The PDK used here is IHP SG13G2 with a modified .lib file: the timing, capacitance and power values were changed, while the .lef, .gds and wire RC files are unchanged. All results below are for the modified .lib, and differ from what the original PDK gives.

## config.mk

```make
export PLATFORM = ihp-sg13g2
export DESIGN_NAME = multi_user_locker
export DESIGN_NICKNAME = d
export VERILOG_FILES = /design/src/rtl/locker_pkg.sv /design/src/rtl/lock_try_counter.sv /design/src/rtl/multi_user_locker.sv
export SDC_FILE = /design/constraint.sdc
export NUM_CORES = 1
export LEC_CHECK = 0
export BUFFER_PORTS_ARGS = -buffer_cell sg13g2_buf_2
export CAP_MARGIN = 20
export CORE_AREA = 18 18 81 84
export DETAILED_ROUTE_END_ITERATION = 8
export DIE_AREA = 0 0 99 102
export HOLD_SLACK_MARGIN = 0.02
export LIB_FILES = /design/modified/sg13g2_stdcell_typ_1p20V_25C.lib
export PLACE_DENSITY = 0.85
export SLEW_MARGIN = 15
export SYNTH_ARGS = -nofsm -noshare
export SYNTH_HDL_FRONTEND = slang
export SYNTH_SLANG_ARGS = --single-unit
```

## constraint.sdc

```tcl
create_clock -name Clk -period 4.25 [get_ports Clk]
set_input_delay 0.2125 -clock Clk [delete_from_list [all_inputs] [get_ports Clk]]
set_output_delay 0.2125 -clock Clk [all_outputs]
set_load 0.02 [all_outputs]
```

## src/rtl/locker_pkg.sv

```systemverilog
// ---------------------------------------------------------------------------
// locker_pkg
// Shared types and width helpers for the multi-user locker.
//   state_t : top-level FSM states (IDLE / OPEN / LOCKOUT)
//   idx_w   : width of a user index for n users (never below 1)
//   cnt_w   : width of a saturating failure counter that reaches max_tries
//   tmr_w   : width of the shared countdown timer covering both windows
// ---------------------------------------------------------------------------
package locker_pkg;

    typedef enum logic [1:0] {
        IDLE    = 2'd0,
        OPEN    = 2'd1,
        LOCKOUT = 2'd2
    } state_t;

    function automatic int idx_w(input int n);
        return (n > 1) ? $clog2(n) : 1;
    endfunction

    function automatic int cnt_w(input int max_tries);
        return (max_tries > 0) ? $clog2(max_tries + 1) : 1;
    endfunction

    // The timer is loaded with (cycles - 1), so it must hold max(a, b) - 1.
    function automatic int tmr_w(input int a, input int b);
        int m;
        m = (a > b) ? a : b;
        return (m > 1) ? $clog2(m) : 1;
    endfunction

endpackage

```

## src/rtl/lock_try_counter.sv

```systemverilog
// ---------------------------------------------------------------------------
// lock_try_counter
// Per-user consecutive-failure counter, saturating at MAX_TRIES.
//   Clk   in  : system clock, rising edge
//   Reset in  : synchronous, active-high
//   inc   in  : count one failed attempt
//   clr   in  : clear to zero (wins over inc)
//   count out : current failure count, CW bits
// ---------------------------------------------------------------------------
module lock_try_counter
    import locker_pkg::*;
#(
    parameter  int MAX_TRIES = 3,
    localparam int CW        = cnt_w(MAX_TRIES)
) (
    input  logic          Clk,
    input  logic          Reset,
    input  logic          inc,
    input  logic          clr,
    output logic [CW-1:0] count
);

    always_ff @(posedge Clk) begin
        if (Reset) begin
            count <= '0;
        end else if (clr) begin
            count <= '0;
        end else if (inc && (count != CW'(MAX_TRIES))) begin
            count <= count + 1'b1;
        end
    end

endmodule

```

## src/rtl/multi_user_locker.sv

```systemverilog
// ---------------------------------------------------------------------------
// multi_user_locker
// N-user digital locker. A correct password opens the lock (Access) for
// UNLOCK_CYCLES cycles; MAX_TRIES consecutive failures by one user raise
// Alarm and block every user for LOCKOUT_CYCLES cycles.
//
// Ports
//   Clk     in  : system clock, rising edge
//   Reset   in  : synchronous, active-high; restores defaults mid-window too
//   User    in  : selected user index, UW bits
//   PassIn  in  : entered password, PASS_W bits
//   Enter   in  : submit strobe (level; rising edge is the submit event)
//   NewPass in  : replacement password (PASS_CHANGE_EN builds only)
//   Change  in  : request password change on submit while open (PASS_CHANGE_EN)
//   Access  out : lock open
//   Count   out : failure count of the selected User (0 if out of range)
//   Alarm   out : lockout active
//
// Build option: define PASS_CHANGE_EN to add per-user password storage and
// the NewPass/Change ports. Without it, passwords are the constant
// DEFAULT_PASS and no storage registers exist.
// ---------------------------------------------------------------------------
module multi_user_locker
    import locker_pkg::*;
#(
    parameter  int                            NUM_USERS      = 4,
    parameter  int                            PASS_W         = 12,
    parameter  int                            MAX_TRIES      = 3,
    parameter  int                            UNLOCK_CYCLES  = 8,
    parameter  int                            LOCKOUT_CYCLES = 16,
    parameter  logic [NUM_USERS*PASS_W-1:0]   DEFAULT_PASS   =
                   {12'h333, 12'h222, 12'hF2A, 12'h111},
    localparam int                            UW = idx_w(NUM_USERS),
    localparam int                            CW = cnt_w(MAX_TRIES),
    localparam int                            TW = tmr_w(UNLOCK_CYCLES, LOCKOUT_CYCLES)
) (
    input  logic              Clk,
    input  logic              Reset,
    input  logic [UW-1:0]     User,
    input  logic [PASS_W-1:0] PassIn,
    input  logic              Enter,
`ifdef PASS_CHANGE_EN
    input  logic [PASS_W-1:0] NewPass,
    input  logic              Change,
`endif
    output logic              Access,
    output logic [CW-1:0]     Count,
    output logic              Alarm
);

    state_t                              state;
    logic   [TW-1:0]                     timer;
    logic   [UW-1:0]                     owner;   // user that opened the lock / tripped the alarm
    logic                                enter_q;
    logic                                submit;
    logic                                user_ok;
    logic                                match;
    logic                                last_try;
    logic                                ok_ev;
    logic                                fail_ev;
    logic                                lock_done;
    logic                                chg_ev;
    logic   [NUM_USERS-1:0][PASS_W-1:0]  pass_cur;
    logic   [NUM_USERS-1:0][CW-1:0]      cnt;
    logic   [NUM_USERS-1:0]              inc;
    logic   [NUM_USERS-1:0]              clr;
    logic   [CW-1:0]                     sel_cnt;

    assign submit = Enter & ~enter_q;

    // With a power-of-2 user count every index is legal; comparing would be
    // a constant-true expression, so only build the compare when needed.
    generate
        if (NUM_USERS == (1 << UW)) begin : g_full_range
            assign user_ok = 1'b1;
        end else begin : g_part_range
            assign user_ok = (User < UW'(NUM_USERS));
        end
    endgenerate

    // ---------------------------------------------------------------------
    // Password source
    // ---------------------------------------------------------------------
`ifdef PASS_CHANGE_EN
    logic [NUM_USERS-1:0][PASS_W-1:0] pass_r;

    assign chg_ev = (state == OPEN) && submit && Change;

    // The write always targets the user that opened the lock, never User.
    always_ff @(posedge Clk) begin
        if (Reset) begin
            pass_r <= DEFAULT_PASS;
        end else if (chg_ev) begin
            pass_r[owner] <= NewPass;
        end
    end

    assign pass_cur = pass_r;
`else
    assign chg_ev   = 1'b0;
    assign pass_cur = DEFAULT_PASS;
`endif

    assign match = user_ok && (PassIn == pass_cur[User]);

    // ---------------------------------------------------------------------
    // Per-user failure counters
    // ---------------------------------------------------------------------
    assign sel_cnt  = cnt[User];
    assign Count    = user_ok ? sel_cnt : '0;
    // Counts only advance in IDLE, where none can already be at MAX_TRIES,
    // so "this failure trips the alarm" is simply count == MAX_TRIES-1.
    assign last_try = (sel_cnt >= CW'(MAX_TRIES - 1));

    assign ok_ev     = (state == IDLE) && submit && user_ok &&  match;
    assign fail_ev   = (state == IDLE) && submit && user_ok && !match;
    assign lock_done = (state == LOCKOUT) && (timer == '0);

    always_comb begin
        inc = '0;
        clr = '0;
        for (int u = 0; u < NUM_USERS; u++) begin
            inc[u] = fail_ev && (User == UW'(u));
            clr[u] = (ok_ev && (User == UW'(u))) || (lock_done && (owner == UW'(u)));
        end
    end

    generate
        for (genvar g = 0; g < NUM_USERS; g++) begin : g_cnt
            lock_try_counter #(
                .MAX_TRIES (MAX_TRIES)
            ) u_cnt (
                .Clk   (Clk),
                .Reset (Reset),
                .inc   (inc[g]),
                .clr   (clr[g]),
                .count (cnt[g])
            );
        end
    endgenerate

    // ---------------------------------------------------------------------
    // Control FSM with shared countdown timer; Access/Alarm are registered
    // and each is only set from IDLE, so they can never overlap.
    // ---------------------------------------------------------------------
    always_ff @(posedge Clk) begin
        if (Reset) begin
            state   <= IDLE;
            timer   <= '0;
            owner   <= '0;
            enter_q <= 1'b0;
            Access  <= 1'b0;
            Alarm   <= 1'b0;
        end else begin
            enter_q <= Enter;
            case (state)
                IDLE: begin
                    if (ok_ev) begin
                        Access <= 1'b1;
                        timer  <= TW'(UNLOCK_CYCLES - 1);
                        owner  <= User;
                        state  <= OPEN;
                    end else if (fail_ev && last_try) begin
                        Alarm  <= 1'b1;
                        timer  <= TW'(LOCKOUT_CYCLES - 1);
                        owner  <= User;
                        state  <= LOCKOUT;
                    end
                end
                OPEN: begin
                    if (chg_ev) begin
                        timer <= TW'(UNLOCK_CYCLES - 1);
                    end else if (timer == '0) begin
                        Access <= 1'b0;
                        state  <= IDLE;
                    end else begin
                        timer <= timer - 1'b1;
                    end
                end
                LOCKOUT: begin
                    if (timer == '0) begin
                        Alarm <= 1'b0;
                        state <= IDLE;
                    end else begin
                        timer <= timer - 1'b1;
                    end
                end
                default: begin
                    Access <= 1'b0;
                    Alarm  <= 1'b0;
                    state  <= IDLE;
                end
            endcase
        end
    end

endmodule
```

## ihp-sg13g2_excerpts/config.mk

```make
# From ihp-sg13g2/config.mk (excerpt)
# The design's config.mk overrides what is set with ?=.
export DONT_USE_CELLS += \
sg13g2_lgcp_1 \
sg13g2_sighold \
sg13g2_slgcp_1 \
sg13g2_dfrbp_2
export MIN_ROUTING_LAYER    ?= Metal2
export MAX_ROUTING_LAYER    ?= Metal5
```

## ihp-sg13g2_excerpts/tech.lef

```lef
# From ihp-sg13g2/lef/sg13g2_tech.lef (excerpt)
LAYER Metal1
  TYPE ROUTING ;
  DIRECTION HORIZONTAL ;
  PITCH 0.42 ;
  WIDTH 0.16 ;
END Metal1
LAYER Metal2
  TYPE ROUTING ;
  DIRECTION VERTICAL ;
  PITCH 0.48 ;
  WIDTH 0.20 ;
END Metal2
LAYER Metal3
  TYPE ROUTING ;
  DIRECTION HORIZONTAL ;
  PITCH 0.42 ;
  WIDTH 0.20 ;
END Metal3
LAYER Metal4
  TYPE ROUTING ;
  DIRECTION VERTICAL ;
  PITCH 0.48 ;
  WIDTH 0.20 ;
END Metal4
LAYER Metal5
  TYPE ROUTING ;
  DIRECTION HORIZONTAL ;
  PITCH 0.42 ;
  WIDTH 0.20 ;
END Metal5
# From ihp-sg13g2/lef/sg13g2_stdcell.lef (excerpt)
SITE CoreSite
  CLASS CORE ;
  SIZE 0.48 BY 3.78 ;
END CoreSite
```

## ihp-sg13g2_excerpts/setRC.tcl

```tcl
# From ihp-sg13g2/setRC.tcl (excerpt)
# Resistance in kohm and capacitance in pF, per um of wire. Final timing uses extracted values instead.
set_layer_rc -layer Metal2 -resistance 2.53519E-03 -capacitance 1.69121E-04
set_layer_rc -layer Metal3 -resistance 1.54329E-03 -capacitance 1.82832E-04
set_layer_rc -layer Metal4 -resistance 6.31424E-04 -capacitance 1.66454E-04
set_layer_rc -layer Metal5 -resistance 6.84051E-04 -capacitance 8.57431E-05
set_wire_rc -signal -resistance 2.07259E-03 -capacitance 1.73072E-04
set_wire_rc -clock -resistance 2.48603E-03 -capacitance 1.44812E-04
```

## ihp-sg13g2_excerpts/modified/cells.lib

```liberty
/* modified .lib: these are not the original PDK's values */
/* An excerpt, not the whole library; the values are the modified ones that the flow read. Cells:
   for some kinds of gate, the type with the most instances after synthesis (run 1). Some cells of
   the worst setup path after synthesis (run 1) are included. Some of that path's arcs have their
   delay table, with only the index points near the path's slews and loads. Of an arc's conditions,
   only those that set its delay on the path are kept. The other tables are samples, cut to their
   first index points. Other cells, attributes and tables are omitted. */
/* /design/modified/sg13g2_stdcell_typ_1p20V_25C.lib (modified) */
library (sg13g2_stdcell_typ_1p20V_25C) {
  delay_model : table_lookup;
  capacitive_load_unit (1,pf);
  leakage_power_unit : "1pW";
  time_unit : "1ns";
  voltage_unit : "1V";
  input_threshold_pct_fall : 50;
  input_threshold_pct_rise : 50;
  nom_voltage : 1.2;
  output_threshold_pct_fall : 50;
  output_threshold_pct_rise : 50;
  slew_lower_threshold_pct_fall : 20;
  slew_lower_threshold_pct_rise : 20;
  slew_upper_threshold_pct_fall : 80;
  slew_upper_threshold_pct_rise : 80;
  power_lut_template (POWER_7x7ds1) {
    variable_1 : input_transition_time;
    variable_2 : total_output_net_capacitance;
  }
  lu_table_template (TIMING_DELAY_7x7ds1) {
    variable_1 : input_net_transition;
    variable_2 : total_output_net_capacitance;
  }
  power_lut_template (passive_POWER_7x1ds1) {
    variable_1 : input_transition_time;
  }
  cell (sg13g2_a21oi_1) {
    area : 9.072;
    cell_leakage_power : 107.608;
    pin (Y) {
      direction : "output";
      function : "!((A1*A2)+B1)";
      internal_power () {
        related_pin : "B1";
        rise_power (POWER_7x7ds1) {
          index_1 ("0.0186, 0.0966, 0.174");
          index_2 ("0.001, 0.0234");
          values ( \
            "0.00156539, 0.00187772", \
            "0.0015239, 0.00170401", \
            "0.0016314, 0.00165057" \
          );
        }
      }
    }
    pin (A1) {
      direction : "input";
      capacitance : 0.00280295;
      rise_capacitance : 0.00277691;
      fall_capacitance : 0.00282899;
    }
    pin (A2) {
      direction : "input";
      capacitance : 0.00283603;
      rise_capacitance : 0.00287911;
      fall_capacitance : 0.00279294;
    }
    pin (B1) {
      direction : "input";
      capacitance : 0.00267681;
      rise_capacitance : 0.00274238;
      fall_capacitance : 0.00261124;
    }
  }
  cell (sg13g2_a221oi_1) {
    area : 14.5152;
    pin (Y) {
      direction : "output";
      function : "!((A1*A2)+(B1*B2)+C1)";
      timing () {
        related_pin : "B2";
        timing_sense : negative_unate;
        timing_type : combinational;
        when : "(A1 * !A2 * B1 * !C1)";
        cell_rise (TIMING_DELAY_7x7ds1) {
          index_1 ("0.0186, 0.0966");
          index_2 ("0.001, 0.0234, 0.039");
          values ( \
            "0.163151, 0.466488, 0.675113", \
            "0.207126, 0.513137, 0.722268" \
          );
        }
      }
    }
    pin (A1) {
      direction : "input";
      capacitance : 0.00275889;
      rise_capacitance : 0.00273536;
      fall_capacitance : 0.00278242;
    }
    pin (A2) {
      direction : "input";
      capacitance : 0.0027923;
      rise_capacitance : 0.00283721;
      fall_capacitance : 0.0027474;
    }
    pin (B1) {
      direction : "input";
      capacitance : 0.00271981;
      rise_capacitance : 0.00271208;
      fall_capacitance : 0.00272755;
    }
    pin (B2) {
      direction : "input";
      capacitance : 0.00280915;
      rise_capacitance : 0.00286928;
      fall_capacitance : 0.00274902;
    }
    pin (C1) {
      direction : "input";
      capacitance : 0.00265599;
      rise_capacitance : 0.00272803;
      fall_capacitance : 0.00258394;
    }
  }
  cell (sg13g2_and2_1) {
    area : 9.072;
    cell_leakage_power : 242.194;
    pin (X) {
      direction : "output";
      function : "(A*B)";
      timing () {
        related_pin : "A";
        timing_sense : positive_unate;
        timing_type : combinational;
        cell_rise (TIMING_DELAY_7x7ds1) {
          index_1 ("0.0186, 0.0966");
          index_2 ("0.001, 0.0234");
          values ( \
            "0.106739, 0.217482", \
            "0.158564, 0.270874" \
          );
        }
      }
    }
    pin (A) {
      direction : "input";
      capacitance : 0.00221203;
      rise_capacitance : 0.0022136;
      fall_capacitance : 0.00221044;
    }
    pin (B) {
      direction : "input";
      capacitance : 0.00220642;
      rise_capacitance : 0.00225286;
      fall_capacitance : 0.00215998;
    }
  }
  cell (sg13g2_buf_16) {
    area : 45.36;
    pin (X) {
      direction : "output";
      function : "A";
      timing () {
        related_pin : "A";
        timing_sense : positive_unate;
        timing_type : combinational;
        cell_fall (TIMING_DELAY_7x7ds1) {
          index_1 ("0.0186, 0.0966, 0.174");
          index_2 ("0.001, 0.3744");
          values ( \
            "0.0801661, 0.164541", \
            "0.127199, 0.213218", \
            "0.158427, 0.247039" \
          );
        }
      }
    }
    pin (A) {
      direction : "input";
      capacitance : 0.0143219;
      rise_capacitance : 0.0145621;
      fall_capacitance : 0.0140818;
    }
  }
  cell (sg13g2_buf_8) {
    area : 23.5872;
    cell_leakage_power : 1115.23;
    pin (X) {
      direction : "output";
      function : "A";
    }
    pin (A) {
      direction : "input";
      capacitance : 0.00719526;
      rise_capacitance : 0.00731543;
      fall_capacitance : 0.00707508;
    }
  }
  cell (sg13g2_dfrbpq_1) {
    area : 48.9888;
    cell_leakage_power : 668.776;
    pin (Q) {
      direction : "output";
      function : "IQ";
      timing () {
        related_pin : "CLK";
        timing_sense : non_unate;
        timing_type : rising_edge;
        cell_rise (TIMING_DELAY_7x7ds1) {
          index_1 ("0.0186, 0.0966");
          index_2 ("0.001, 0.0234");
          values ( \
            "0.204769, 0.290238", \
            "0.253987, 0.34021" \
          );
        }
      }
    }
    pin (CLK) {
      direction : "input";
      capacitance : 0.00307434;
      rise_capacitance : 0.00329598;
      fall_capacitance : 0.00281577;
      internal_power () {
        rise_power (passive_POWER_7x1ds1) {
          index_1 ("0.0186, 0.0966, 0.174");
          values ( \
            "0.00983165, 0.00948784, 0.00951134" \
          );
        }
      }
    }
    pin (D) {
      direction : "input";
      capacitance : 0.00157578;
      rise_capacitance : 0.00156458;
      fall_capacitance : 0.00158699;
    }
    pin (RESET_B) {
      direction : "input";
      capacitance : 0.00564619;
      rise_capacitance : 0.00565721;
      fall_capacitance : 0.005637;
    }
    ff (IQ,IQN) {
      clear : "RESET_B'";
      clocked_on : "CLK";
      next_state : "D";
    }
  }
  cell (sg13g2_inv_1) {
    area : 5.4432;
    cell_leakage_power : 59.853;
    pin (Y) {
      direction : "output";
      function : "!(A)";
      timing () {
        related_pin : "A";
        timing_sense : negative_unate;
        timing_type : combinational;
        cell_rise (TIMING_DELAY_7x7ds1) {
          index_1 ("0.0186, 0.0966");
          index_2 ("0.001, 0.0234, 0.039");
          values ( \
            "0.0281736, 0.116309, 0.175548", \
            "0.0545718, 0.174509, 0.236109" \
          );
        }
      }
    }
    pin (A) {
      direction : "input";
      capacitance : 0.00332624;
      rise_capacitance : 0.00338627;
      fall_capacitance : 0.00326622;
    }
  }
  cell (sg13g2_mux2_1) {
    area : 18.144;
    cell_leakage_power : 376.899;
    pin (X) {
      direction : "output";
      function : "(!S*A0)+(S*A1)";
      timing () {
        related_pin : "A0";
        timing_sense : positive_unate;
        timing_type : combinational;
        cell_rise (TIMING_DELAY_7x7ds1) {
          index_1 ("0.0186, 0.0966");
          index_2 ("0.001, 0.0234");
          values ( \
            "0.12442, 0.235637", \
            "0.180349, 0.29209" \
          );
        }
      }
    }
    pin (A0) {
      direction : "input";
      capacitance : 0.00236347;
      rise_capacitance : 0.00239956;
      fall_capacitance : 0.00232737;
    }
    pin (A1) {
      direction : "input";
      capacitance : 0.00245192;
      rise_capacitance : 0.00248787;
      fall_capacitance : 0.00241597;
    }
    pin (S) {
      direction : "input";
      capacitance : 0.00429276;
      rise_capacitance : 0.0043321;
      fall_capacitance : 0.00425343;
    }
  }
  cell (sg13g2_nand2_1) {
    area : 7.2576;
    cell_leakage_power : 72.3086;
    pin (Y) {
      direction : "output";
      function : "!(A*B)";
    }
    pin (A) {
      direction : "input";
      capacitance : 0.00297251;
      rise_capacitance : 0.00301547;
      fall_capacitance : 0.00292955;
    }
    pin (B) {
      direction : "input";
      capacitance : 0.00306746;
      rise_capacitance : 0.00318891;
      fall_capacitance : 0.00294601;
    }
  }
  cell (sg13g2_nand2b_2) {
    area : 14.5152;
    pin (Y) {
      direction : "output";
      function : "!(!A_N*B)";
      timing () {
        related_pin : "A_N";
        timing_sense : positive_unate;
        timing_type : combinational;
        cell_fall (TIMING_DELAY_7x7ds1) {
          index_1 ("0.0186, 0.0966, 0.174");
          index_2 ("0.001, 0.0468, 0.078");
          values ( \
            "0.131373, 0.293643, 0.397759", \
            "0.190924, 0.353544, 0.457794", \
            "0.231721, 0.396343, 0.500631" \
          );
        }
      }
    }
    pin (A_N) {
      direction : "input";
      capacitance : 0.00226567;
      rise_capacitance : 0.00229905;
      fall_capacitance : 0.0022323;
    }
    pin (B) {
      direction : "input";
      capacitance : 0.00578413;
      rise_capacitance : 0.00587963;
      fall_capacitance : 0.00568863;
    }
  }
  cell (sg13g2_nor2_1) {
    area : 7.2576;
    cell_leakage_power : 78.7773;
    pin (Y) {
      direction : "output";
      function : "!(A+B)";
      timing () {
        related_pin : "A";
        timing_sense : negative_unate;
        timing_type : combinational;
        cell_rise (TIMING_DELAY_7x7ds1) {
          index_1 ("0.0186, 0.0966, 0.174");
          index_2 ("0.001, 0.0234, 0.039");
          values ( \
            "0.0717309, 0.295688, 0.44921", \
            "0.112194, 0.348908, 0.502947", \
            "0.13418, 0.395345, 0.551348" \
          );
        }
      }
    }
    pin (A) {
      direction : "input";
      capacitance : 0.00258458;
      rise_capacitance : 0.00256035;
      fall_capacitance : 0.0026088;
    }
    pin (B) {
      direction : "input";
      capacitance : 0.0024812;
      rise_capacitance : 0.00254385;
      fall_capacitance : 0.00241854;
    }
  }
  cell (sg13g2_o21ai_1) {
    area : 9.072;
    cell_leakage_power : 157.034;
    pin (Y) {
      direction : "output";
      function : "!((A1+A2)*B1)";
      timing () {
        related_pin : "A1";
        timing_sense : negative_unate;
        timing_type : combinational;
        cell_fall (TIMING_DELAY_7x7ds1) {
          index_1 ("0.0966, 0.174, 0.3294");
          index_2 ("0.001, 0.0234");
          values ( \
            "0.109818, 0.264832", \
            "0.134829, 0.309447", \
            "0.167205, 0.381824" \
          );
        }
      }
      internal_power () {
        related_pin : "B1";
        rise_power (POWER_7x7ds1) {
          index_1 ("0.0186, 0.0966");
          index_2 ("0.001, 0.0234, 0.039");
          values ( \
            "0.00170888, 0.00222709, 0.0022194", \
            "0.00155412, 0.00198893, 0.00202825" \
          );
        }
      }
    }
    pin (A1) {
      direction : "input";
      capacitance : 0.00316926;
      rise_capacitance : 0.00325633;
      fall_capacitance : 0.00308218;
    }
    pin (A2) {
      direction : "input";
      capacitance : 0.00314016;
      rise_capacitance : 0.00331589;
      fall_capacitance : 0.00296444;
    }
    pin (B1) {
      direction : "input";
      capacitance : 0.00301705;
      rise_capacitance : 0.00310164;
      fall_capacitance : 0.00293246;
    }
  }
  cell (sg13g2_or2_1) {
    area : 9.072;
    cell_leakage_power : 127.533;
    pin (X) {
      direction : "output";
      function : "(A+B)";
      timing () {
        related_pin : "B";
        timing_sense : positive_unate;
        timing_type : combinational;
        cell_fall (TIMING_DELAY_7x7ds1) {
          index_1 ("0.0966, 0.174, 0.3294");
          index_2 ("0.001, 0.0234, 0.039");
          values ( \
            "0.181685, 0.282776, 0.338495", \
            "0.216593, 0.320018, 0.376096", \
            "0.267516, 0.375591, 0.432009" \
          );
        }
      }
    }
    pin (A) {
      direction : "input";
      capacitance : 0.00266625;
      rise_capacitance : 0.00265604;
      fall_capacitance : 0.00267645;
    }
    pin (B) {
      direction : "input";
      capacitance : 0.00248089;
      rise_capacitance : 0.00253688;
      fall_capacitance : 0.00242489;
    }
  }
  cell (sg13g2_tiehi) {
    area : 7.2576;
    cell_leakage_power : 92.9058;
    pin (L_HI) {
      direction : "output";
      function : "1";
    }
  }
  cell (sg13g2_xnor2_1) {
    area : 14.5152;
    cell_leakage_power : 338.895;
    pin (Y) {
      direction : "output";
      function : "!(A^B)";
      timing () {
        related_pin : "B";
        timing_sense : non_unate;
        timing_type : combinational;
        cell_rise (TIMING_DELAY_7x7ds1) {
          index_1 ("0.0186, 0.0966");
          index_2 ("0.001, 0.0234, 0.039");
          values ( \
            "0.0631676, 0.241481, 0.362112", \
            "0.101088, 0.289739, 0.410758" \
          );
        }
      }
    }
    pin (A) {
      direction : "input";
      capacitance : 0.00460987;
      rise_capacitance : 0.00463708;
      fall_capacitance : 0.00458265;
    }
    pin (B) {
      direction : "input";
      capacitance : 0.00417241;
      rise_capacitance : 0.00418988;
      fall_capacitance : 0.00415495;
    }
  }
}
```

(results with the modified .lib)
After elaboration in Yosys (flattened, before gate mapping)
Index checks and enable logic that the tools add are counted.
- flip-flop bits (word level): 19
- latch bits: 0
- RAM bits: 0
- ROM bits: 0
- bits of input ports: 17
- output and inout port bits: 4
- word-level logic and storage cells: 104
- memories kept: 0
- add/subtract/negate cells: 5
- $mul: 0
- div/mod/pow operators: 0
- order comparisons: 2
- equality and inequality tests: 21
- shift-type cells: 0
- multiplexer cells: 20
- bitwise gates (word level): 4
- reductions and logical operators: 42
- operators by type and width (kind ; count):
    binary-select mux 12 bit (select 2 bit) ; 1
    logical AND 1 bit ; 21
    != test 2 bit, second input constant ; 8
    equality test 12 bit ; 1
    2-to-1 mux 12 bit ; 1
    2-to-1 mux 2 bit ; 6
    2-to-1 mux 4 bit ; 3
    equality test 2 bit, second input constant ; 5
    OR reduction 2 bit ; 5
    adder 2 x 1 -> 2 bit, second input constant ; 4
    case mux 4 bit (2 select lines) ; 1
    equality test 2 x 1 -> 1 bit, second input constant ; 3
    logical NOT 2 bit ; 3
    != test 2 x 1 -> 1 bit, second input constant ; 3
    case mux 1 bit (3 select lines) ; 2
    AND reduction 3 bit ; 2
    binary-select mux 2 bit (select 2 bit) ; 1
    logical NOT 4 bit ; 1
    logical OR 1 bit ; 4
    2-to-1 mux 1 bit ; 4
    case mux 2 bit (2 select lines) ; 1
    AND reduction 2 bit ; 2
    AND reduction 4 bit ; 1
    nonzero test 2 bit ; 2
    7 further kinds ; 9

Logic depth before layout (Yosys ltp)
Gate-level depths: netlist (run 1).
- depth in word-level cells: 9
- gate-level depth with buffers: 8
- gate-level depth less buffers: 6

By module
From an unflattened synthesis (run 1), not the netlist that was laid out.
- cell total of the unflattened synthesis: 151
- area, all modules: 2271.5 um^2
- modules (own cells, without submodules) (module ; instances ; cells each ; area each (um^2) ; sequential area each (um^2)):
    multi_user_locker ; 1 ; 115 ; 1596.5 ; 538.9
    lock_try_counter ; 4 ; 9 ; 168.7 ; 98.0

Least setup slack after synthesis (run 1)
No wires, ideal clock.
- kind: in2reg
- start: input User[0]
- end: register timer[3]
- library setup time: 0.178 ns
- arrival: 1.603 ns
- data required time: 4.072 ns
- slack: 2.469 ns
- stages on the path: 8
- buffers on the path: 2
- cell sequence: buf_16 nand2b_2 xnor2_1 nand4_1 or2_1 buf_8 a221oi_1 o21ai_1
- word-level cells in the longest chain between the ends: 8
- elaborated cells on any way between the ends: 14
- those cells by class: 1 x order compare; 2 x eq/ne; 6 x mux; 5 x reduce/logical
- ends and longest elaborated chain (element ; RTL line ; RTL):
    from (decl) ; multi_user_locker.sv:39 ; input logic [UW-1:0] User,
    binary-select mux 12 bit (select 2 bit) ; multi_user_locker.sv:104 ; assign match = user_ok && (PassIn == pass_cur[User]);
    2-to-1 mux 12 bit (not written as such) ; multi_user_locker.sv:104 ;
    equality test 12 bit ; multi_user_locker.sv:104 ;
    logical NOT 1 bit ; multi_user_locker.sv:116 ; assign fail_ev = (state == IDLE) && submit && user_ok && !match;
    logical AND 1 bit ; multi_user_locker.sv:116 ;
    logical AND 1 bit ; multi_user_locker.sv:163 ; end else if (fail_ev && last_try) begin
    != test 3 x 2 -> 1 bit (no source line) ; n/a ;
    AND reduction 3 bit (no source line) ; n/a ;
    to (signal assigned) ; multi_user_locker.sv:160 ; timer <= TW'(UNLOCK_CYCLES - 1);
    to (signal assigned) ; multi_user_locker.sv:165 ; timer <= TW'(LOCKOUT_CYCLES - 1);
    to (signal assigned) ; multi_user_locker.sv:172 ; timer <= TW'(UNLOCK_CYCLES - 1);
    to (decl) ; multi_user_locker.sv:52 ; logic [TW-1:0] timer;
Parallel ways exist; a longest one is shown, timed or not. The select of a mux whose other input is x is not followed.
A chain may end at the register's enable or synchronous reset.

Worst setup path after layout (run 1)
- start: input User[1]
- end: register state[0]
- word-level cells in the longest chain between the ends: 8
- elaborated cells on any way between the ends: 14
- those cells by class: 1 x order compare; 2 x eq/ne; 6 x mux; 5 x reduce/logical
- ends and longest elaborated chain (element ; RTL line ; RTL):
    binary-select mux 12 bit (select 2 bit) ; multi_user_locker.sv:104 ;
    2-to-1 mux 12 bit (not written as such) ; multi_user_locker.sv:104 ;
    equality test 12 bit ; multi_user_locker.sv:104 ;
    logical NOT 1 bit ; multi_user_locker.sv:116 ;
    logical AND 1 bit ; multi_user_locker.sv:116 ;
    logical AND 1 bit ; multi_user_locker.sv:163 ;
    != test 3 x 2 -> 1 bit (no source line) ; n/a ;
    AND reduction 2 bit (no source line) ; n/a ;
    to (signal assigned) ; multi_user_locker.sv:162 ; state <= OPEN;
    to (signal assigned) ; multi_user_locker.sv:167 ; state <= LOCKOUT;
    to (signal assigned) ; multi_user_locker.sv:175 ; state <= IDLE;
    to (decl) ; multi_user_locker.sv:51 ; state_t state;
Parallel ways exist; a longest one is shown, timed or not. The select of a mux whose other input is x is not followed.

Cells and area after synthesis (run 1), for the excerpt's cell types
- instances and area (cell ; count ; total area (um^2)):
    dfrbpq_1 ; 19 ; 930.8
    o21ai_1 ; 15 ; 136.1
    nand2_1 ; 12 ; 87.1
    a21oi_1 ; 11 ; 99.8
    nor2_1 ; 9 ; 65.3
    inv_1 ; 9 ; 49.0
    a221oi_1 ; 7 ; 101.6
    or2_1 ; 5 ; 45.4
    and2_1 ; 4 ; 36.3
    buf_8 ; 3 ; 70.8
    mux2_1 ; 3 ; 54.4
    nand2b_2 ; 2 ; 29.0
    xnor2_1 ; 2 ; 29.0
    buf_16 ; 1 ; 45.4
    tiehi ; 1 ; 7.3
    types not in the excerpt (17) ; 48 ; 553.3
    total ; 151 ; 2340.5

Cell delays on the worst setup path before layout (run 1)
No wires, ideal clock.
- kind: in2reg
- input arrival: 0.2125 ns
- arcs (cell ; arc ; transitions ; input transition (ns) ; load (pF) ; arc delay (ns)):
    buf_16 ; A -> X ; fall -> fall ; 0.0000 ; 0.0323 ; 0.0760
    nand2b_2 ; A_N -> Y ; fall -> fall ; 0.0272 ; 0.0141 ; 0.1844
    xnor2_1 ; B -> Y ; fall -> rise ; 0.0888 ; 0.0032 ; 0.1158
    nand4_1 ; D -> Y ; rise -> fall ; 0.0912 ; 0.0080 ; 0.2545
    or2_1 ; B -> X ; fall -> fall ; 0.2075 ; 0.0124 ; 0.2809
    buf_8 ; A -> X ; fall -> fall ; 0.0920 ; 0.0284 ; 0.1369
    a221oi_1 ; B2 -> Y ; fall -> rise ; 0.0363 ; 0.0033 ; 0.2037
    o21ai_1 ; A1 -> Y ; rise -> fall ; 0.1690 ; 0.0016 ; 0.1377
- arrival: 1.6026 ns
- data required time: 4.0716 ns
- slack: 2.4691 ns

(results with the modified .lib)
==> results.md, run 1 <==
* Clock-pin slew on the worst setup and hold paths at about 80 ps
* Worst vdd ir at 717 uV
* Critical path arrival at 2440 ps
* Post-CTS setup buffers at 0
* Max-Cap Viols at 0
* Post-CTS Resized at 0
* Synth Instances at about 150
* Area grow syn2layout at 11.6%
* Die height at around 100 um
* N_diodes at 0
* DRT iter0 DRCs at 59
* Synth unique cells at 32
* Final setup vio count at 0
* Cts bufs inserted at 5
* CP Class: in2reg
* Tap cells at 0
* Cell Count Post-Placement at around 190
* Pin count of the biggest net entering global routing at 9
* Drt total wl at approximately 4400 um
* Element type at the critical path end: flop
* Starting Density at about three fifths
* Vias post-DR at 1208
* Crit path largest cell delay at 360 ps
* CTS Buffer Depth at 2
* DRC violations left at 0
* Die area at ~0.010 mm2
* Final instance area at between 0.002 and 0.003 mm2
* Final Wtd Congestion at about 0.56
* WL Metal2 at 2570 um
* Worst min path class: in2reg
* Synth Area per Inst at between 15 and 20 um2
* Core area at approximately 0.004 mm2
* Later-pin clock latency in the skew report at ~260 ps
* Slew @ Worst Pin at around 460 ps
* Final setup TNS at 0 ps
* CTS sink cnt at 19
* Netlist Area Pre-Place at 0.00234 mm2
* Synth top area cells: dfrbpq_1, o21ai_1, a221oi_1
* Total number of yosys warnings at 1
* Most frequent cell after synthesis: dfrbpq_1
* Max-slew violation count at 0
* Post-synthesis sequential area ratio at 39.8%
* Vias in the first global route at approximately 1200
* Wire length on Metal3 at about 1700 um
* Total GRT Usage at 6.78%
* Min Tclk post-route at around 2400 ps
* Startpoint types: primary input
* WL Metal4 at about 110 um
* Final cell count without fillers at a little under 200
* Area share of the largest cell type after synthesis at between 30% and 40%
* CTS tree: done
* RSZ-0062 raised after global routing: no
* Worst-path maximum fanout at 8
* Congestion Overflow GR at 0
* H-tree depth at 2
* Worst slew margin at roughly four fifths
* DP Wirelength at 3570 um
* Routed wire per std cell at approximately 23 um
* Num rows at 17
* Die width at about 99 um
* Clk root buf: buf_2
* Period utilisation layout at a little under three fifths
* LEAKAGE at around 140 nW
* Leading area contributor after synthesis: dfrbpq_1
* Router iterations before antenna repair at 4
* Antenna-violating nets left at 0
* Layout Nets at between 200 and 250
* Fin util at between 60% and 70%
* CP required at roughly 4300 ps
* Initial antenna violation count at 0
* Port bufs at 20
* Slowest-stage cell, CP: or2_1
* Synth cell count leaders: dfrbpq_1, o21ai_1, nand2_1
* Proportion of layout cells with a drive suffix above 1 at approximately 16%
* Ys flop type: dfrbpq_1
* Cell Chain, Critical Path: buf_2, buf_1, nor2_1, a22oi_1, nand4_1, or2_1, buf_1, or2_2, a221oi_1
* # IOs at 21
* Achievable frequency at roughly 420 MHz
* Most common cell on crit path: buf_1
* Cts hold-fix bufs at 0
* Hold Fails Final Rpt at 0
* Clock skew at between 2 and 3 ps
* Vias/cell at ~6.2
* First-pass GRT wire length at approximately 7500 um
* Status: finished clean
* Area post-placement at 0.00255 mm2
* Flops & latches, synth at 19
* Max-fanout violation count at 0
* PD cells at 123 mW/mm2
-- layer usage --
layer	up-vias	part of all wire [%]	track usage [%]
Metal5	-	0.27	0
Metal4	4	2.4	0
Metal3	36	39	9.51
Metal2	546	58	18.5
Metal1	622	-	-
-- flip-flops by register name, summed over array words and instances, names as in the netlist --
register / flops
g_cnt.u_cnt.count: 8
timer: 4
owner: 2
state: 2
Access: 1
Alarm: 1
enter_q: 1
-- where the power goes --
| part | total [mW] | internal, mW | switching, mW |
|---|---|---|---|
| clock network | 0.0751 | 0.0342 | 0.0408 |
| registers | 0.217 | 0.216 | 0.00154 |
| logic | 0.0298 | 0.0129 | 0.0169 |
-- logic make-up after synthesis --
kind of cell    Yosys count  share of synthesized area (%)
simple gates             71                           28.0
compound gates           36                           15.9
flops                    19                           39.8
buf+inv                  16                           8.60
mux                       5                           5.58
xor+xnor                  3                           1.86
other cells               1                          0.310
-- placed cells by master (no fill, tap or decap), drive strengths merged, types with 7 or more instances in the layout --
| cell | n |
|---|---|
| dfrbpq | 19 |
| or2 | 7 |
| inv | 9 |
| a221oi | 7 |
| nor3 | 7 |
| a21oi | 11 |
| nand3 | 8 |
| nor2 | 9 |
| tiehi | 19 |
| buf | 33 |
| nand2 | 12 |
| nor2b | 7 |
| o21ai | 15 |
-- layout make-up --
class / count / area, um2
Clock buffer: 6 / 59.9
Fill cell: 228 / 1400
Inverter: 9 / 49.0
Multi-Input combinational cell: 115 / 1200
Sequential cell: 19 / 931
Tie cell: 19 / 138
Timing Repair Buffer: 27 / 232
-- path summary, 6_finish.rpt --
check / from / end / slack, ps / cells after the start
worst max-delay path: User[1] / state[0] / 1860 / 9
worst min-delay path: Enter / enter_q / 210 / 3
worst max register to register: timer[1] / g_cnt[3].u_cnt.count[1] / 2200 / 5
worst min register to register: Alarm / Alarm / 460 / 2
-- worst max-delay path: cells and delay by family --
family                 cells  cell delay [ps]
and+or+nand+nor            4             1270
buffers and inverters      3              570
AOI/OAI and AO/OA          2              400
-- through the flow --
stage,power [mW],setup WS (ps),hold WS [ps]
3_5_place_dp,0.251,1620,441
5_1_grt,0.334,1720,199
2_1_floorplan,0.243,2470,377
3_3_place_gp,0.250,1920,421
4_1_cts,0.323,1900,208
6_report,0.322,1860,210
Note: power is estimated with default switching activity, not from simulation.
==> inputs of run 2 (changes only) <==
--- a/config.mk
+++ b/config.mk
@@ -5,14 +5,14 @@
 export SDC_FILE = /design/constraint.sdc
 export NUM_CORES = 1
 export LEC_CHECK = 0
+export ABC_AREA = 1
 export BUFFER_PORTS_ARGS = -buffer_cell sg13g2_buf_2
 export CAP_MARGIN = 20
-export CORE_AREA = 18 18 81 84
+export CORE_UTILIZATION = 57
 export DETAILED_ROUTE_END_ITERATION = 8
-export DIE_AREA = 0 0 99 102
 export HOLD_SLACK_MARGIN = 0.02
 export LIB_FILES = /design/modified/sg13g2_stdcell_typ_1p20V_25C.lib
-export PLACE_DENSITY = 0.85
+export PLACE_DENSITY = 0.82
 export SLEW_MARGIN = 15
 export SYNTH_ARGS = -nofsm -noshare
 export SYNTH_HDL_FRONTEND = slang
==> constraint.sdc (replaced) <==
create_clock -name Clk -period 2.5 [get_ports Clk]
set_input_delay 0.125 -clock Clk [delete_from_list [all_inputs] [get_ports Clk]]
set_output_delay 0.125 -clock Clk [all_outputs]
set_load 0.02 [all_outputs]
(results with the modified .lib)
==> run 2 against run 1 <==
Against the previous run:
- worst hold slack worse by 120 ps
- critical path depth down 1
- clock-buffer cell count unchanged
- clock power rose by 68%
- global-route usage is 0.35 points lower
- register-to-register slack worse by 1800 ps
- final cell count is 8.2% higher
- clock skew grew 7.1 ps
- combinational power grew 55%
- highest routed layer is now Metal4
==> results.md, run 2 <==
* DP Wirelength at 3090 um (-14%)
* Final Wtd Congestion at 0.547 (-3.1%)
* Synth cell count leaders: nand2_1, a21oi_1, dfrbpq_1
* XOR/XNOR Fraction of Synth Area at 2.60% (+0.73 points)
* Initial antenna violation count at 0 (unchanged)
* Synth Instances at 167 (+11%)
* # IOs at 21 (unchanged)
* WL Metal2 at 2090 um (-19%)
* Worst vdd ir at 2050 uV (+190%)
* Worst-path maximum fanout at 5 (-3)
* Hold slack at 87.0 ps (-123 ps)
* Tap cells at 0 (unchanged)
* Area share of the largest cell type after synthesis at 41.6% (+1.8 points)
* Die width at 97.7 um (-1.4%)
* Cts bufs inserted at 5 (unchanged)
* Core area at 0.00374 mm2 (-6.6%)
* Commonest non-fill, non-tap cell in the layout: nand2_1
* Max reg flops at 8 (unchanged)
* Achievable frequency at ~480 MHz
* Slowest-stage cell, CP: nor4_1
* CP required at 2580 ps (-1720 ps)
* Largest family of logic cells by synthesized area: simple AND/OR/NAND/NOR gates
* Die area at 0.00954 mm2 (-5.6%)
* Design Power at 0.541 mW (+68%)
* Total GRT Usage at 6.43% (-0.35 points)
* Port bufs at 20 (unchanged)
* GRT Metal2 Usage at 18.2% (-0.32 points)
* Starting Density at 59.7% (+1.4 points)
* WL Metal4 at 182 um (+72%)
* Most frequent cells in the layout: nand2_1, buf_2, a21oi_1
* Max-fanout violation count at 0 (unchanged)
* Routed wire per std cell at 17.7 um (-22%)
* CTS Buffer Depth at 2 (unchanged)
* RSZ-0062 raised after global routing: no
* Min Tclk post-route at 2100 ps
* Startpoint types: flop
* Compound-Gate Fraction of Synth Area at 17.0% (+1.1 points)
* DRC violations left at 0 (unchanged)
* Total number of yosys warnings at 1 (unchanged)
* Leading area contributor after synthesis: dfrbpq_1
* CTS sink cnt at 19 (unchanged)
* Worst slew margin at 82.4% (+0.56 points)
* Status: finished clean
* Multi-input gate area at 0.00110 mm2 (-8.2%)
* Max-slew violation count at 0 (unchanged)
* Metal3 Usage GRT at 8.78% (-0.73 points)
* Element type at the critical path end: flop
* Router iterations before antenna repair at 4 (unchanged)
* DRT iter0 DRCs at 71 (+20%)
* Area post-placement at 0.00251 mm2 (-1.6%)
* Cell Chain, Critical Path: nor3_2, inv_1, nor2_2, inv_1, nor4_1, a21oi_1, o21ai_1, nor3_1
* Synth unique cells at 27 (-16%)
* Slew @ Worst Pin at 442 ps (-14.1 ps)
* Num rows at 16 (-1)
* N_diodes at 0 (unchanged)
* Filler cells at 187 (-18%)
* Post-CTS setup buffers at 0 (unchanged)
* Largest regs: g_cnt.u_cnt.count x8, timer x4
* Pin count of the biggest net entering global routing at 9 (unchanged)
* Area grow syn2layout at 14.8%
* Vias in the first global route at 1165 (-4.8%)
* Critical path arrival at 2180 ps (-260 ps)
* Clock-pin slew on the worst setup and hold paths at 70 ps (about the same)
* Cts hold-fix bufs at 0 (unchanged)
* Drt total wl at 3730 um (-16%)
* Vias/cell at 5.57 (-10%)
* Final setup TNS at 0 ps (unchanged)
* Simple-gate share of the synthesized area at 29.8% (+1.8 points)
* Sequential Area at 931 um2 (unchanged)
* First-pass GRT wire length at 6620 um (-12%)
* Netlist Area Pre-Place at 0.00224 mm2 (-4.4%)
* Post-synthesis sequential area ratio at 41.6% (+1.8 points)
* LEAKAGE at 124 nW (-11%)
* CTS tree: done
* Wire length on Metal3 at 1450 um (-16%)
* Period utilisation layout at a little over four fifths
* Later-pin clock latency in the skew report at 260 ps (about the same)
* Proportion of layout cells with a drive suffix above 1 at 20.9% (+5.0 points)
* Top reg by flops: g_cnt.u_cnt.count
* Layout Nets at 229 (+7.5%)
* Synth Area per Inst at 13.4 um2 (-14%)
* CP Class: reg2reg
* Die height at 97.7 um (-4.3%)
* Flops & latches, synth at 19 (unchanged)
* Fin util at 68.6% (+3.5 points)
* Crit path largest cell delay at 410 ps (+50 ps)
* Vias post-DR at 1175 (-2.7%)
* Final instance area at 0.00257 mm2 (-1.6%)
* Clk root buf: buf_2
* Most common cell on crit path: inv_1
* Post-CTS Resized at 0 (unchanged)
* Grt Metal4 use at 0% (unchanged)
* Max-Cap Viols at 0 (unchanged)
* Final setup vio count at 0 (unchanged)
* Worst min path class: in2reg
* H-tree depth at 2 (unchanged)
* Antenna-violating nets left at 0 (unchanged)
* Hold Fails Final Rpt at 0 (unchanged)
* GRT busiest layer: Metal2
* Synth top area cells: dfrbpq_1, nand2_1, a21oi_1
* Clock skew at 10.1 ps (+7.11 ps)
* PD cells at 211 mW/mm2 (+71%)
* Most frequent cell after synthesis: nand2_1
* Ys flop type: dfrbpq_1
* Mux contribution to synthesized area at 0% (-5.6 points)
* Congestion Overflow GR at 0 (unchanged)
## run 2: changes by cell type after synthesis, sizes merged, moves of 6 or more
cell / change
a21oi: +14
a221oi: -6
inv: +13
nand2: +23
nor2: +9
or2: -7
## run 2: kinds of logic (layout without fill, tap and decap cells)
kind of cell / Yosys count / in the layout
other: 1 / 19
buffers and inverters: 25 / 51
and+or+nand+nor: 78 / 78
DFF: 19 / 19
xor gates and xnor gates: 4 / 4
AOI/OAI and AO/OA: 40 / 40
## run 2: metrics by stage
step / setup WS (ps) / std cells
after floorplan: 841 / 185
after global placement: 549 / 205
after detailed placement: 492 / 205
after CTS: 391 / 211
after global routing: 115 / 211
final: 397 / 211
## run 2: worst max-delay path: cells and delay by family (launching register included)
kind            cells  cell delay [ps]
simple gates        4              950
compound gates      2              390
flops               1              310
buf+inv             2              280
## run 2: area by class of cell
type                            count  share of cell area [%]
Timing Repair Buffer               23                    7.91
Clock buffer                        6                    2.33
Inverter                           22                    5.23
Tie cell                           19                    5.37
Sequential cell                    19                    36.2
Multi-Input combinational cell    122                    42.9
## run 2: worst paths after layout
path	slack (ps)	to	cells past startpoint	startpoint
max	400	g_cnt[0].u_cnt.count[0]	8	timer[0]
min	90	state[1]	2	Reset
max reg2reg	400	g_cnt[0].u_cnt.count[0]	8	timer[0]
min reg2reg	460	Alarm	2	Alarm
## run 2: power by group
part | internal [mW] | switching [mW] | total, mW
Clock | 0.0582 | 0.0678 | 0.126
Sequential | 0.367 | 0.00198 | 0.369
Combinational | 0.0175 | 0.0287 | 0.0463
## run 2: per-layer routing
metal / vias up / part of all wire (%)
Metal5: - / 0
Metal4: 0 / 4.9
Metal3: 45 / 39
Metal2: 501 / 56
Metal1: 629 / -
==> inputs of run 3 (changes only) <==
--- a/config.mk
+++ b/config.mk
@@ -5,7 +5,7 @@
 export SDC_FILE = /design/constraint.sdc
 export NUM_CORES = 1
 export LEC_CHECK = 0
-export ABC_AREA = 1
+export ABC_AREA = 0
 export BUFFER_PORTS_ARGS = -buffer_cell sg13g2_buf_2
 export CAP_MARGIN = 20
 export CORE_UTILIZATION = 57
==> constraint.sdc (replaced) <==
create_clock -name Clk -period 2.2 [get_ports Clk]
set_input_delay 0.11 -clock Clk [delete_from_list [all_inputs] [get_ports Clk]]
set_output_delay 0.11 -clock Clk [all_outputs]
set_load 0.02 [all_outputs]
(results with the modified .lib)
==> run 3 against run 2 <==
Against the previous run:
- sequential power is 14% higher
- worst hold slack better by 3.5 ps
- final cell count is 6.2% lower
- worst setup slack worse by 140 ps
- sequential share of layout area is 0.92 points lower
- critical path depth is 3 lower
- critical endpoint is now timer[1]
- largest power group unchanged
==> results.md, run 3 (synthesis gave the netlist of run 1 again) <==
* Final Wtd Congestion at 0.528 (-3.5%)
* Clock network power share at 23.8% (+0.5 points)
* Slew @ Worst Pin at 450 ps (+7.48 ps)
* Sequential Area at 931 um2 (unchanged)
* Vias/cell at 6.21 (+11%)
* Pre-CTS WS at 72.8 ps (-419 ps)
* RSZ-0062 raised after global routing: no
* Antenna-violating nets left at 0 (unchanged)
* Drt total wl at 4360 um (+17%)
* CP required at 2260 ps (-320 ps)
* Worst Hold End: Access
* CTS Buffer Depth at 2 (unchanged)
* CP Class: reg2reg
* Core area at 0.00383 mm2 (+2.3%)
* CTS tree: done
* Design Power at 0.626 mW (+16%)
* Port bufs at 20 (unchanged)
* Wire length on Metal3 at 1630 um (+12%)
* Max reg flops at 8 (unchanged)
* LEAKAGE at 120 nW (-3.6%)
* Area grow syn2layout at 12.6%
* Proportion of layout cells with a drive suffix above 1 at 16.2% (-4.7 points)
* Die width at 99.1 um (+1.5%)
* Max-slew violation count at 0 (unchanged)
* Starting Density at 61.1% (+1.3 points)
* Clock-pin slew on the worst setup and hold paths at 90 ps (+20 ps)
* Pin count of the biggest net entering global routing at 9 (unchanged)
* Die area at 0.00982 mm2 (+3.0%)
* Setup ws final at 255 ps (-142 ps)
* Routed wire per std cell at 22.0 um (+25%)
* Hold slack at 90.5 ps (+3.47 ps)
* Element type at the critical path end: flop
* Sw power at 0.118 mW (+20%)
* Number of cells on the worst reg-to-reg path at 5 (-3)
* Tap cells at 0 (unchanged)
* CTS sink cnt at 19 (unchanged)
* Hold Path Depth at 2 (unchanged)
* Initial antenna violation count at 0 (unchanged)
* Max-fanout violation count at 0 (unchanged)
* Num rows at 16 (unchanged)
* Worst vdd ir at 2060 uV (+0.50%)
* DRC violations left at 0 (unchanged)
* HP Start: Reset
* Critical path arrival at 2000 ps (-180 ps)
* Final setup TNS at 0 ps (unchanged)
* Status: finished clean
* Min Tclk post-route at 1950 ps (-158 ps)
* DP Wirelength at 3590 um (+16%)
* Total GRT Usage at 6.83% (+0.40 points)
* Commonest non-fill, non-tap cell in the layout: buf_2
* Most frequent cells in the layout: buf_2, dfrbpq_1, tiehi
* Vias in the first global route at 1196 (+2.7%)
* Cts hold-fix bufs at 0 (unchanged)
* H-tree depth at 2 (unchanged)
* Multi-input gate area at 0.00120 mm2 (+9.2%)
* Hold Fails Final Rpt at 0 (unchanged)
* Reg2reg setup slack at 250 ps (-140 ps)
* Cts bufs inserted at 5 (unchanged)
* Die height at 99.1 um (+1.5%)
* Worst-path maximum fanout at 8 (+3)
* Sequential power share at 66.9% (-1.3 points)
* Int Pwr at 0.508 mW (+15%)
* Largest regs: g_cnt.u_cnt.count x8, timer x4
* First-pass GRT wire length at 7180 um (+8.4%)
* FF-to-FF Start: state[0]
* Achievable frequency at 514 MHz (+8.1%)
* Final setup vio count at 0 (unchanged)
* Worst reg2reg path endpoint: timer[1]
* Worst min path class: in2reg
* Filler cells at 216 (+16%)
* Startpoint types: flop
* WL Metal4 at 256 um (+41%)
* N_diodes at 0 (unchanged)
* Congestion Overflow GR at 0 (unchanged)
* PD cells at 237 mW/mm2 (+13%)
* DRT iter0 DRCs at 132 (+86%)
* Max-Cap Viols at 0 (unchanged)
* Worst slew margin at 82.1% (-0.30 points)
* Router iterations before antenna repair at 4 (unchanged)
* Comb pwr share at 9.3% (+0.7 points)
* Clk root buf: buf_2
* Vias post-DR at 1229 (+4.6%)
* Top reg by flops: g_cnt.u_cnt.count
* # IOs at 21 (unchanged)
* Layout Nets at 216 (-5.7%)
* Period utilisation layout at 88.4% (+4.3 points)
* Switching Share at 18.9% (+0.69 points)
* Clock skew at 11.3 ps (+1.21 ps)
* Later-pin clock latency in the skew report at 260 ps (about the same)
* WL Metal2 at 2480 um (+18%)
run 3: cell types whose count changed in the layout (fill, tap and decap cells not counted), sizes merged, moves of 7 or more:
| cell | change |
|---|---|
| nand2 | -23 |
| a21oi | -14 |
| inv | -13 |
| nor2 | -9 |
| buf | +7 |
| or2 | +7 |
run 3: routing by layer:
layer | vias to the layer above | global-route usage, % | part of all wire, %
Metal1 | 628 | - | -
Metal5 | - | 0 | 0
Metal3 | 46 | 9.12 | 37
Metal4 | 0 | 0.204 | 5.9
Metal2 | 555 | 19.3 | 57
run 3: repair_timing:
item	in CTS	in global routing
endpoints found under the setup margin	0	4
setup buffers	0	0
resized for setup	0	1
run 3: power groups by stage:
stage / combinational [mW] / sequential, mW / clock (mW)
2_1_floorplan: 0.0411 / 0.428 / 0
6_report: 0.0580 / 0.419 / 0.149
3_5_place_dp: 0.0569 / 0.429 / 0
3_3_place_gp: 0.0551 / 0.429 / 0
5_1_grt: 0.0647 / 0.418 / 0.166
4_1_cts: 0.0570 / 0.418 / 0.153
run 3: worst max-delay path, cell delays in order, from the launching register on:
cell	delay [ps]
dfrbpq_1	260
buf_1	190
or2_1	260
nor3_2	400
a22oi_1	320
a221oi_1	320
run 3: worst max path at each step:
stage | start | end | slack, ps | depth (start not counted)
2_1_floorplan | User[0] | timer[3] | 520 | 8
3_3_place_gp | User[1] | state[0] | 170 | 7
3_5_place_dp | User[0] | state[0] | 70 | 7
4_1_cts | timer[1] | g_cnt[2].u_cnt.count[1] | 120 | 5
5_1_grt | state[0] | g_cnt[0].u_cnt.count[1] | 40 | 5
6_report | state[0] | timer[1] | 250 | 5
run 3: per-stage QoR:
stage          instances  instance area (um2)  utilization (%)
5_1_grt              198                 2640             68.8
2_1_floorplan        169                 2470                -
3_3_place_gp         192                 2570             67.1
3_5_place_dp         192                 2570             67.1
4_1_cts              198                 2630             68.7
6_report             198                 2640             68.8
run 3: area by class of cell:
type                    count  share of cell area, %
multi-input cells         115                   45.7
flip-flops and latches     19                   35.3
repair buffers             30                   9.64
tie cells                  19                   5.23
clock buffers               6                   2.27
inverters                   9                   1.86
